<file path="src/rtl/free_list_pkg.sv">
// Shared processor package: physical register file, free list and ROB sizing,
// plus the physical tag type used by rename, ROB and the free list.
package free_list_pkg;

  localparam int PRF_NUM_P  = 64;
  localparam int ARF_NUM_P  = 32;
  localparam int FL_DEPTH_P = PRF_NUM_P - ARF_NUM_P;
  localparam int TAG_W      = $clog2(PRF_NUM_P);

  localparam int FL_IDX_W = $clog2(FL_DEPTH_P);
  localparam int FL_PTR_W = FL_IDX_W + 1;

  localparam int ROB_DEPTH = 32;
  localparam int ROB_IDX_W = $clog2(ROB_DEPTH);
  localparam int ROB_PTR_W = ROB_IDX_W + 1;

  typedef logic [TAG_W-1:0] prf_tag_t;

endpackage

</file>
<file path="src/rtl/free_list.sv">
// Physical-register free list: circular FIFO of free tags, refilled by ROB retire,
// drained by dispatch, restored to full on flush. Optional FL_BYPASS_EN macro
// forwards a retiring tag straight to dispatch when the list is empty.
module free_list
  import free_list_pkg::*;
#(
  parameter int FL_DEPTH = FL_DEPTH_P,
  parameter int PRF_NUM  = PRF_NUM_P
) (
  input  logic             clock,
  input  logic             reset,
  input  logic             fl_dispatch_en_i,
  input  logic [TAG_W-1:0] rob2fl_tag_i,
  input  logic             rob2fl_tag_vld_i,
  input  logic             fl_flush_i,
  output logic [TAG_W-1:0] fl_tag_o,
  output logic             fl_empty_o,
  output logic [FL_PTR_W-1:0] fl_cnt_o
);

  localparam int IDX_W = FL_IDX_W;
  localparam int PTR_W = FL_PTR_W;

  prf_tag_t         entry_r [FL_DEPTH];
  logic [PTR_W-1:0] head_r;
  logic [PTR_W-1:0] tail_r;
  logic [PTR_W-1:0] head_nxt;
  logic [PTR_W-1:0] tail_nxt;

  logic empty;
  logic full;
  logic bypass;
  logic push;
  logic pop;

  assign empty = (head_r == tail_r);
  assign full  = (head_r[IDX_W-1:0] == tail_r[IDX_W-1:0]) &&
                 (head_r[PTR_W-1] != tail_r[PTR_W-1]);

`ifdef FL_BYPASS_EN
  // Retiring tag goes straight to dispatch; list state is left untouched.
  assign bypass = empty && rob2fl_tag_vld_i && fl_dispatch_en_i;
`else
  assign bypass = 1'b0;
`endif

  assign push = rob2fl_tag_vld_i && !full && !bypass;
  assign pop  = fl_dispatch_en_i && !empty && !bypass;

  always_comb begin
    tail_nxt = tail_r + {{(PTR_W-1){1'b0}}, push};
    head_nxt = head_r;
    if (fl_flush_i) begin
      // Head lands one full lap behind tail, so every non-architectural tag is free.
      head_nxt = {~tail_nxt[PTR_W-1], tail_nxt[PTR_W-2:0]};
    end else if (pop) begin
      head_nxt = head_r + {{(PTR_W-1){1'b0}}, 1'b1};
    end
  end

  always_ff @(posedge clock) begin
    if (reset) begin
      head_r <= '0;
      tail_r <= {1'b1, {(PTR_W-1){1'b0}}};
      for (int i = 0; i < FL_DEPTH; i++) begin
        entry_r[i] <= TAG_W'(PRF_NUM - FL_DEPTH + i);
      end
    end else begin
      head_r <= head_nxt;
      tail_r <= tail_nxt;
      if (push) begin
        entry_r[tail_r[IDX_W-1:0]] <= rob2fl_tag_i;
      end
    end
  end

  always_comb begin
    fl_tag_o   = entry_r[head_r[IDX_W-1:0]];
    fl_empty_o = empty;
    if (bypass) begin
      fl_tag_o   = rob2fl_tag_i;
      fl_empty_o = 1'b0;
    end
  end

  assign fl_cnt_o = full ? PTR_W'(FL_DEPTH) : (tail_r - head_r);

  // A retire into a full list means ROB and free list disagree on tag ownership.
  always @(posedge clock) begin
    if (!reset) begin
      assert (!(rob2fl_tag_vld_i && full))
        else $error("free_list: tag %0d returned while list full, dropped", rob2fl_tag_i);
    end
  end

endmodule
</file>
<file path="config.mk">
export PLATFORM = asap7
export DESIGN_NAME = free_list
export DESIGN_NICKNAME = d
export VERILOG_FILES = /design/src/rtl/free_list_pkg.sv /design/src/rtl/free_list.sv
export SDC_FILE = /design/constraint.sdc
export NUM_CORES = 1
export LEC_CHECK = 0
export BUFFER_PORTS_ARGS = -buffer_cell BUFx4_ASAP7_75t_R
export CELL_PAD_IN_SITES_DETAIL_PLACEMENT = 1
export CELL_PAD_IN_SITES_GLOBAL_PLACEMENT = 2
export CORE_ASPECT_RATIO = 2
export CORE_MARGIN = 1
export CORE_UTILIZATION = 42
export CORNER = TC
export CTS_CLUSTER_SIZE = 8
export DETAILED_ROUTE_END_ITERATION = 16
export HOLD_SLACK_MARGIN = 6.0
export PLACE_DENSITY = 0.87
export SLEW_MARGIN = 20
export SYNTH_ARGS = -nofsm -noshare
export SYNTH_HDL_FRONTEND = slang
export SYNTH_SLANG_ARGS = --single-unit
</file>
<file path="constraint.sdc">
# times in ps, capacitances in fF
create_clock -name clock -period 390 [get_ports clock]
set_input_delay 19.5 -clock clock [delete_from_list [all_inputs] [get_ports clock]]
set_output_delay 19.5 -clock clock [all_outputs]
set_load 0.5 [all_outputs]
</file>
**Yosys cells after proc, flatten, opt, wreduce, memory -nomap -nowiden**

Memory sizes are Yosys's and may differ from the RTL's. A register that Yosys moved wholly into a read port is not among the register bits.
Index checks and enable logic that the tools add are counted.

- Add/subtract/negate cells: 3
- Equal/unequal tests: 3
- Muxes and demuxes: 13
- Bitwise operators: 1
- Reductions and logical operators: 7

Operators by type and width:

| cell | count |
|---|---|
| 2-to-1 mux 6 bit | 4 |
| 2-to-1 mux 5 bit | 3 |
| adder 6 x 1 -> 6 bit | 1 |
| adder 6 x 1 -> 6 bit (second input constant) | 1 |
| equality test 6 bit | 1 |
| 2-to-1 mux 1 bit | 6 |
| OR reduction 6 bit | 1 |
| subtractor 6 bit | 1 |
| equality test 5 bit | 1 |
| logical AND 1 bit | 3 |
| logical NOT 1 bit | 2 |
| nonzero test 2 bit | 1 |
| inequality test 1 bit | 1 |
| inverter 1 bit | 1 |

- Register bits: 12
- Memory bits (writable): 192
- Input port bits: 11
- Output and inout bits: 13
- Logic and storage cells: 30
- Memories: 1

Memories:

| name | words | bits a word | rd ports | clocked after Yosys merged registers in | wr ports | line | source |
|---|---|---|---|---|---|---|---|
| entry_r | 32 | 6 | 1 | 1 | 32 | free_list.sv:24 | `prf_tag_t entry_r [FL_DEPTH];` |

**Depth between registers and ports, before layout**

Gate-level depths: netlist (run 1).

- Word-level depth: 9
- Depth in mapped cells: 10
- Gate-level depth less buffers: 8

**Least setup slack after synthesis (run 1)**

Ideal clock, no wire load.

- Path type: register -> register
- Start point: register tail_r[1]
- End point: memory entry_r[0][1] (netlist bit)
- Library setup time: 21.3 ps
- Arrival: 324.9 ps
- Required time: 368.7 ps
- Setup slack: 43.8 ps
- Stages on the path, launching flop included: 10
- Buffers on the path: 3
- Period minus slack after synthesis: 346.2 ps
- Cell sequence: DFFHQNx1 > BUFx3 > XOR2x2 > OR5x2 > OA21x2 > BUFx6f > AND3x1 > BUFx6f > OR3x1 > OAI21x1

RTL lines:

| item | line | source |
|---|---|---|
| start: declaration | free_list.sv:26 | `logic [PTR_W-1:0] tail_r;` |
| start signal: assignment | free_list.sv:64 | `tail_r <= {1'b1, {(PTR_W-1){1'b0}}};` |
| start signal: assignment | free_list.sv:70 | `tail_r <= tail_nxt;` |
| end: declaration | free_list.sv:24 |  |

==> results.toml, run 1 <==
[timing]
setup_slack_ps = -54.5
final.setup.tns_ps = -322
rsz0062_at_grt = "yes"
fmax_mhz = 2250
relSlewSlack = 0.337
finalCritPeriodShare = 1.14
min_period_ps = 445
fin_skew_ps = 8.87
tightest_slew_ps = 212
finalSetupViolCount = 7
hold_violations = 0
drv_slew = 0

[cells_and_area]
mostFrequentLayoutCells = "208 x DFFHQNx1, 189 x OR3x1, 180 x INVx1"
mostFrequentLayoutCell = "DFFHQNx1"
area_delta_synth_final_pct = 14.1
n_antenna_cell = 0
finalInstanceArea_um2 = 181
drive_above_1_share = 0.341
nFillCells = 2481
fin_util = 0.484
fin_nets = 1369

[die]
die_w_um = 15.8
die_area_um2 = 465
core-area_um2 = 374
die_h_um = 29.5
start_util = 0.425
rows = 101
ioPinCount = 24

[clock_network]
clk_latency_ps = 97
cts_buffers = 30
htree_levels = 1
cts.clk_slew.worst_paths_ps = 11
cts-root-buf = "BUFx8"
tritoncts = "done"
cts.path.max_buffers = 3
cts.sinks = 209

[status]
violations = "setup timing"
outcome = "finished, violations left"

[synthesis]
syn_area_um2 = 159
synth_xor_area_frac = 0.0205
ys_types = 30
syn_inst = 1318
synthAdderAreaFrac = 0.00587
seq_area_frac_synth = 0.384
ys_ff_latch = 209
synth_comb_area_leader = "simple AND/OR/NAND/NOR gates"
synthSimpleGateAreaFrac = 0.254
synth_compound_area_frac = 0.234
synth-main-ff-cell = "DFFHQNx1"
synthArstFlopShare = 0
avgSynthCellArea_um2 = 0.121
synthesis.nets = 1331
yosys_warnings = 1

[pwr]
ir_drop_v = 0.00369
p_int_uw = 1470
combPwrFrac = 0.259
power_frac_seq = 0.331
p_sw_uw = 558
power.static_leakage_uw = 0.199
swShare = 0.275
power_frac_clock = 0.410
powerDensity_mw_per_mm2 = 11200

[critical_path]
worstPathCellList = "BUFx6f -> BUFx12f -> BUFx10 -> OA211x2 -> OR3x1 -> AND3x1 -> OR3x1 -> AND2x2 -> BUFx4"
ff2ff_setup_slack_ps = 9
critPathBufInv = 4
cp_max_fo = 9
cp_slowest_cell = "DFFHQNx3"
path_class = "reg -> out"
worstSetupEndpointType = "primary output"
cp_top_family = "simple AND/OR/NAND/NOR gates"
crit_arrival_ps = 425
cpMostUsedCell = "OR3x1"
cpPeakStageDelay_ps = 78
critPathRequiredTime_ps = 371
worstSetupStartpointType = "flip-flop"

[route]
wl_m4_um = 318
via_count = 12200
wl_m2_um = 1580
drcViolationCount = 0
postRouteAntennaNets = 0
first_pass_iters = 4
drtIter0Drc = 294
wl_per_cell_um = 2.92
drt-total-wl_um = 4580
routed_via_density = 7.78
wl_m3_um = 2580

[placement]
dpl_cell_area_um2 = 162
gp_congestion = 0.571
place_hpwl_um = 2700
port_buffers = 23

[global_routing]
grt_usage = 0.114
grt_overflow_total = 0
grt_max_degree = 87
grt_pass1_vias = 11300
grt_pass1_wl_um = 6550

[job]
maxCapViolCount = 0

[min_path]
hold_class = "in -> reg"
## through the flow
stage | hold WS (ps) | power, uW | std cells | setup slack (ps)
2_1_floorplan | 22.5 | 1030 | 1318 | 43.8
3_3_place_gp | 49.5 | 1130 | 1464 | 40.5
4_1_cts | 6.03 | 2010 | 1554 | -46.5
5_1_grt | 7.67 | 2070 | 1570 | -61.4
6_report | 8.21 | 2030 | 1570 | -54.5
3_5_place_dp | 49.6 | 1130 | 1464 | 36.5
## sequential cells by signal, indices dropped and copies added, names as in the netlist, named ones only
signal,count
head_r,6
entry_r,192
tail_r,6
## per-layer routing
layer,share of wire,global-route usage,up-vias
M4,0.069,0.0150,78
M1,-,-,4544
M6,0,0,0
M7,0,0,-
M3,0.56,0.275,588
M2,0.35,0.232,7009
M5,0.022,0.0231,0
## timing repair
item,4_1_cts,5_1_grt
setup endpoints to repair,10,9
setup buffers,7,13
gates resized for setup,32,13
gates cloned,11,5
hold buffers,28,1
endpoints found under the hold margin,192,1
pin swaps,22,15
## power by group through the flow
stage | combinational, uW | clock (uW) | sequential, uW
2_1_floorplan | 347 | 0 | 687
3_3_place_gp | 439 | 0 | 689
3_5_place_dp | 441 | 0 | 689
4_1_cts | 503 | 835 | 672
5_1_grt | 541 | 858 | 672
6_report | 525 | 832 | 673
## synthesized netlist by cell type, types with 4 or more instances
cell | number | share of area
NAND2x1 | 108 | 0.059
OA21x2 | 151 | 0.097
INVx1 | 183 | 0.050
OR2x2 | 11 | 0.0061
AND2x2 | 16 | 0.0088
NOR3x1 | 14 | 0.014
XOR2x2 | 7 | 0.0071
OA211x2 | 97 | 0.071
MAJx2 | 4 | 0.0033
OA33x2 | 6 | 0.0055
BUFx2 | 92 | 0.042
DFFHQNx1 | 209 | 0.38
BUFx6f | 6 | 0.0055
AO21x1 | 67 | 0.037
AND4x1 | 8 | 0.0051
OR3x1 | 189 | 0.10
AOI21x1 | 5 | 0.0037
OR4x1 | 13 | 0.0084
OAI21x1 | 22 | 0.016
AND3x1 | 62 | 0.034
NOR2x1 | 15 | 0.0083
XNOR2x2 | 10 | 0.010
AND5x1 | 6 | 0.0044
BUFx3 | 6 | 0.0033
## worst reg2reg max path, stage delays in order, from the launching register on
cell and delay [ps]:
DFFHQNx1 61, BUFx3 24, BUFx3 17, XNOR2x1 25, INVx3 9, OR5x2 48, OA21x2 29, BUFx3 30
AND4x1 50, OR3x1 43, AOI21x1 16
## kinds of logic (layout without fill, tap and decap cells)
| kind of cell | count (synthesis) | count (layout) |
|---|---|---|
| AOI/OAI and AO/OA | 351 | 351 |
| xor gates and xnor gates | 20 | 20 |
| adders and majority gates | 6 | 6 |
| buffers and inverters | 288 | 338 |
| DFF | 209 | 209 |
| and+or+nand+nor | 444 | 444 |
## cell type report
type	count	area, um2	share of cell area
Multi-Input combinational cell	821	82.0	0.452
Inverter	184	8.14	0.0449
Clock buffer	43	10.4	0.0573
Timing Repair Buffer	110	13.8	0.0760
Clock inverter	1	0.102	0.000563
Sequential cell	209	61.0	0.336
Tap cell	202	5.89	0.0325
## worst paths after layout
| check | endpoint | from | cells after the start |
|---|---|---|---|
| max | fl_tag_o[1] | flip-flop | 9 |
| min | head_r[5]$_SDFFE_PP0P_ | fl_flush_i | 5 |
| max reg2reg | head_r[4]$_SDFFE_PP0P_ | tail_r[0]$_SDFF_PP0_ | 10 |
| min reg2reg | entry_r[4][1]$_SDFFCE_PN0P_ | entry_r[4][1]$_SDFFCE_PN0P_ | 2 |
(Power assumes the default switching activity.)
==> run 2: changes to the inputs <==
--- a/config.mk
+++ b/config.mk
@@ -8,7 +8,7 @@
 export BUFFER_PORTS_ARGS = -buffer_cell BUFx4_ASAP7_75t_R
 export CELL_PAD_IN_SITES_DETAIL_PLACEMENT = 1
 export CELL_PAD_IN_SITES_GLOBAL_PLACEMENT = 2
-export CORE_ASPECT_RATIO = 2
+export CORE_ASPECT_RATIO = 1.5
 export CORE_MARGIN = 1
 export CORE_UTILIZATION = 42
 export CORNER = TC
==> run 2 against run 1 <==
Against the previous run: the run still ends with setup timing unresolved; final cell count decreased by 2.4%; sequential cell count unchanged; count of clock-buffer cells in the layout decreased by 1.
==> results.toml, run 2 (same netlist as run 1, synthesis figures left out) <==
[cells_and_area]
largest_reg_flops = 192
mostFrequentLayoutCells = "207 x DFFHQNx1, 189 x OR3x1, 179 x INVx1"
fin_nets = 1360
drive_above_1_share = 0.338
finalNonFillerCells = 1533
multiInputGateArea_um2 = 82.1
nFillCells = 2434
largestRegisters = "entry_r: 192 flops, head_r: 6 flops, tail_r: 6 flops"
regArea_um2 = 61.0
n_antenna_cell = 0
regMostFlops = "entry_r"
mostFrequentLayoutCell = "DFFHQNx1"
area_delta_synth_final_pct = 12.1

[pwr]
swShare = 0.278
p_int_uw = 1440
power_frac_clock = 0.414
power_frac_seq = 0.338
p_sw_uw = 553
combPwrFrac = 0.248
power.static_leakage_uw = 0.191
powerDensity_mw_per_mm2 = 11200
ir_drop_v = 0.00407

[route]
drt-total-wl_um = 4240
drcViolationCount = 0
routed_via_density = 7.83
postRouteAntennaNets = 0
wl_m3_um = 2290
via_count = 12000
wl_per_cell_um = 2.77
first_pass_iters = 4
drtIter0Drc = 260
wl_m2_um = 1550
wl_m4_um = 316

[critical_path]
worstPathCellList = "BUFx16f -> OA211x2 -> OR3x1 -> AND3x1 -> OR3x1 -> AND2x2 -> BUFx4"
cpMostUsedCell = "OR3x1"
crit_arrival_ps = 437
worstSetupEndpointType = "primary output"
cpPeakStageDelay_ps = 80
cp_top_family = "simple AND/OR/NAND/NOR gates"
cp_max_fo = 48
cp_slowest_cell = "DFFHQNx3"
ff2ff_setup_slack_ps = 10
path_class = "reg -> out"
critPathBufInv = 2
worstSetupStartpointType = "flip-flop"
critPathRequiredTime_ps = 371

[global_routing]
grt_pass1_vias = 11200
grt_overflow_total = 0
grt_usage = 0.107
grt_pass1_wl_um = 6230
grt_max_degree = 157

[placement]
place_hpwl_um = 2590
gp_congestion = 0.558
dp_slack_ps = 27.9
port_buffers = 23
dp_cells = 1444

[timing]
min_period_ps = 456
relSlewSlack = 0.413
finalCritPeriodShare = 1.17
setup_slack_ps = -66.2
tightest_slew_ps = 188
finalSetupViolCount = 7
fmax_mhz = 2190
drv_slew = 0
fin_skew_ps = 11.4
hold_violations = 0
rsz0062_at_grt = "yes"

[die]
rows = 87
ioPinCount = 24
core-area_um2 = 372
start_util = 0.427
die_area_um2 = 462
die_h_um = 25.8
die_w_um = 17.9

[status]
outcome = "finished, violations left"
violations = "setup timing"

[clock_network]
cts.path.max_buffers = 3
cts.sinks = 209
cts-root-buf = "BUFx8"
cts.clk_slew.worst_paths_ps = 11
clk_latency_ps = 99
cts_buffers = 30
htree_levels = 1
tritoncts = "done"

[job]
maxCapViolCount = 0

[min_path]
hold_class = "in -> reg"
run 2: worst paths after layout:
kind,from,endpoint,cells past startpoint
max,flip-flop,fl_tag_o[1],7
min reg2reg,entry_r[0][1]$_SDFFCE_PN0P_,entry_r[0][1]$_SDFFCE_PN0P_,2
min,reset,head_r[5]$_SDFFE_PP0P_,6
max reg2reg,tail_r[0]$_SDFF_PP0_,entry_r[29][1]$_SDFFCE_PN0P_,10
run 2: layer usage:
metal	global-route usage	share of wire	vias to the layer above
M1	-	-	4530
M2	0.231	0.37	6838
M3	0.245	0.54	567
M4	0.0165	0.074	63
M5	0.0197	0.019	0
M6	0	0	0
M7	0	0	-
run 2: layout make-up:
| class | count | share of cell area |
|---|---|---|
| Clock buffer | 42 | 0.0565 |
| Clock inverter | 2 | 0.00270 |
| Inverter | 184 | 0.0457 |
| Multi-Input combinational cell | 822 | 0.461 |
| Sequential cell | 209 | 0.343 |
| Tap cell | 174 | 0.0285 |
| Timing Repair Buffer | 100 | 0.0631 |
run 2: power groups by stage:
stage	logic, uW	clock network [uW]	registers [uW]
2_1_floorplan	347	0	687
3_3_place_gp	438	0	689
3_5_place_dp	439	0	689
4_1_cts	478	829	673
5_1_grt	510	854	673
6_report	494	824	674
run 2: what timing repair did:
action                                 CTS  global route
cloned                                   1             2
pin swaps                                3            18
setup buffers                            9             2
endpoints found under the hold margin  195             0
gates resized for setup                 22             8
hold buffers                            31             0
setup endpoints to repair               10            14
run 2: stage by stage:
| step | setup TNS [ps] | power, uW | hold slack (ps) | utilization | cell area (um2) |
|---|---|---|---|---|---|
| global route | -365 | 2040 | 9.52 | 0.479 | 178 |
| global placement | 0 | 1130 | 47.7 | 0.436 | 162 |
| CTS | -279 | 1980 | 6.27 | 0.476 | 177 |
| floorplan | 0 | 1030 | 22.5 | - | 159 |
| finish | -386 | 1990 | 12.2 | 0.479 | 178 |
| detailed placement | 0 | 1130 | 49.2 | 0.436 | 162 |
run 2: worst register-to-register path, stage by stage (launching register included):
cell and delay [ps]:
DFFHQNx1 58, BUFx3 23, BUFx3 17, XNOR2x1 25
INVx3 9, OR5x2 54, OA21x2 48, BUFx3 40
AND3x1 33, OR3x1 38, OAI21x1 9
==> run 3: changes to the inputs <==
--- a/config.mk
+++ b/config.mk
@@ -9,11 +9,12 @@
 export CELL_PAD_IN_SITES_DETAIL_PLACEMENT = 1
 export CELL_PAD_IN_SITES_GLOBAL_PLACEMENT = 2
 export CORE_ASPECT_RATIO = 1.5
-export CORE_MARGIN = 1
+export CORE_MARGIN = 2
 export CORE_UTILIZATION = 42
 export CORNER = TC
 export CTS_CLUSTER_SIZE = 8
 export DETAILED_ROUTE_END_ITERATION = 16
+export GPL_TIMING_DRIVEN = 0
 export HOLD_SLACK_MARGIN = 6.0
 export PLACE_DENSITY = 0.87
 export SLEW_MARGIN = 20
==> run 3 against run 2 <==
Against the previous run: the flow still finishes with violations (setup timing); largest cell class unchanged; design area is 3.8% higher; final cell count is 4.6% higher; routed wire length is 27% higher; die area is 20% higher; non-clock buffer count is 82 higher; clock power is 3.9% lower; critical path type unchanged; critical endpoint is now fl_tag_o[4].
==> results.toml, run 3 (same netlist as run 1, synthesis figures left out) <==
[cells_and_area]
largestRegisters = "entry_r: 192 flops, head_r: 6 flops, tail_r: 6 flops"
fin_util = 0.497
area_delta_synth_final_pct = 16.3
multiInputGateArea_um2 = 82.0
largest_reg_flops = 192
finalInstanceArea_um2 = 185
n_antenna_cell = 0
finalNonFillerCells = 1603
drive_above_1_share = 0.372
regMostFlops = "entry_r"
nFillCells = 2531
mostFrequentLayoutCell = "DFFHQNx1"
regArea_um2 = 61.0
fin_nets = 1441
mostFrequentLayoutCells = "207 x DFFHQNx1, 187 x OR3x1, 180 x INVx1"

[critical_path]
ff2ff_setup_slack_ps = 4
reg2regPathDepth = 8
crit_arrival_ps = 416
worstSetupStartpointType = "flip-flop"
worstSetupEndpointType = "primary output"
path_class = "reg -> out"
critPathRequiredTime_ps = 371
r2r_start = "tail_r[1]$_SDFF_PP0_"
cp_max_fo = 6
r2r_end = "entry_r[13][1]$_SDFFCE_PN0P_"

[clock_network]
cts_buffers = 30
cts.sinks = 209
cts-root-buf = "BUFx8"
htree_levels = 1
cts.path.max_buffers = 3
cts.clk_slew.worst_paths_ps = 11
clk_latency_ps = 100
tritoncts = "done"

[route]
postRouteAntennaNets = 0
wl_m3_um = 2920
routed_via_density = 8.11
drtIter0Drc = 265
wl_m4_um = 475
via_count = 13000
wl_m2_um = 1720
drcViolationCount = 0
drt-total-wl_um = 5390
wl_per_cell_um = 3.36
topRoutingLayerUsed = "M7"
first_pass_iters = 4

[placement]
dpl_cell_area_um2 = 166
place_hpwl_um = 3800
dp_cells = 1514
port_buffers = 22
gp_congestion = 0.614

[pwr]
power.static_leakage_uw = 0.204
powerDensity_mw_per_mm2 = 11000
total_power_uw = 2040
ir_drop_v = 0.00440

[timing]
min_period_ps = 436
fin_skew_ps = 10.9
finalCritPeriodShare = 1.12
final.setup.tns_ps = -269
rsz0062_at_grt = "yes"
relSlewSlack = 0.719
fmax_mhz = 2290
hold_violations = 0
finalSetupViolCount = 7
tightest_slew_ps = 89.9
setup_slack_ps = -45.8
drv_slew = 0

[min_path]
hold_class = "in -> reg"
worstHoldPathCells = 6
hp-start = "fl_dispatch_en_i"

[die]
die_h_um = 27.8
ioPinCount = 24
start_util = 0.427
die_area_um2 = 553
die_w_um = 19.9
rows = 87
core-area_um2 = 372

[global_routing]
grt_usage = 0.114
grt_max_degree = 16
grt_pass1_vias = 11900
grt_pass1_wl_um = 7490
grt_overflow_total = 0

[status]
outcome = "finished, violations left"
violations = "setup timing"

[job]
maxCapViolCount = 0
-- run 3: cell count changes in the layout (fill, tap and decap cells not counted), sizes merged --
| cell | previous run | this run |
|---|---|---|
| BUF | 142 | 213 |
| OA21 | 152 | 151 |
-- run 3: layout make-up --
class	instances	area share
multi-input cells	821	0.444
flip-flops and latches	209	0.330
plain buffers	102	0.0600
clock buffers	31	0.0501
inverters	184	0.0440
repair buffers	80	0.0420
well taps	174	0.0275
clock inverters	2	0.00260
-- run 3: routing by layer --
metal	vias to the layer above	track usage
M4	142	0.0198
M6	4	0.000900
M2	7372	0.221
M5	4	0.0392
M3	802	0.266
M7	-	0.00284
M1	4679	-
-- run 3: timing repair --
action / CTS / global route
hold buffers: 30 / 0
gates resized for setup: 102 / 20
pin swaps: 16 / 16
setup endpoints to repair: 10 / 11
setup buffers: 14 / 3
gates cloned: 10 / 2
hold endpoints to repair: 193 / 0
-- run 3: power by group --
group | switching, uW | leakage [uW] | internal [uW]
Sequential | 9.57 | 0.0450 | 663
Combinational | 288 | 0.144 | 288
Clock | 287 | 0.0150 | 505
-- run 3: how the worst max path moves through the flow --
stage | startpoint | end | slack [ps] | cells after the start
finish | flip-flop | fl_tag_o[4] | -46 | 10
global placement | tail_r[1]$_SDFF_PP0_ | entry_r[13][1]$_SDFFCE_PN0P_ | 16 | 8
detailed placement | tail_r[1]$_SDFF_PP0_ | entry_r[2][2]$_SDFFCE_PN0P_ | 14 | 8
CTS | flip-flop | fl_tag_o[5] | -48 | 10
global route | flip-flop | fl_tag_o[4] | -52 | 10
floorplan | tail_r[1]$_SDFF_PP0_ | entry_r[0][1]$_SDFFCE_PN0P_ | 44 | 9
-- run 3: per-stage QoR --
| step | setup slack, ps | hold WS, ps |
|---|---|---|
| final | -45.8 | 11.0 |
| after global routing | -52.1 | 9.67 |
| after CTS | -48.2 | 6.52 |
| after detailed placement | 14.3 | 50.4 |
| after global placement | 16.0 | 50.5 |
| after floorplan | 43.8 | 22.5 |
-- run 3: worst max-delay path, cell delays in order (launching register included) --
cell      delay, ps
DFFHQNx2         56
BUFx6f           23
BUFx6f           27
BUFx12f          20
NAND2x1           9
OA211x2          35
OR3x1            31
AND3x1           22
OR3x1            35
AND2x2           23
BUFx4            24
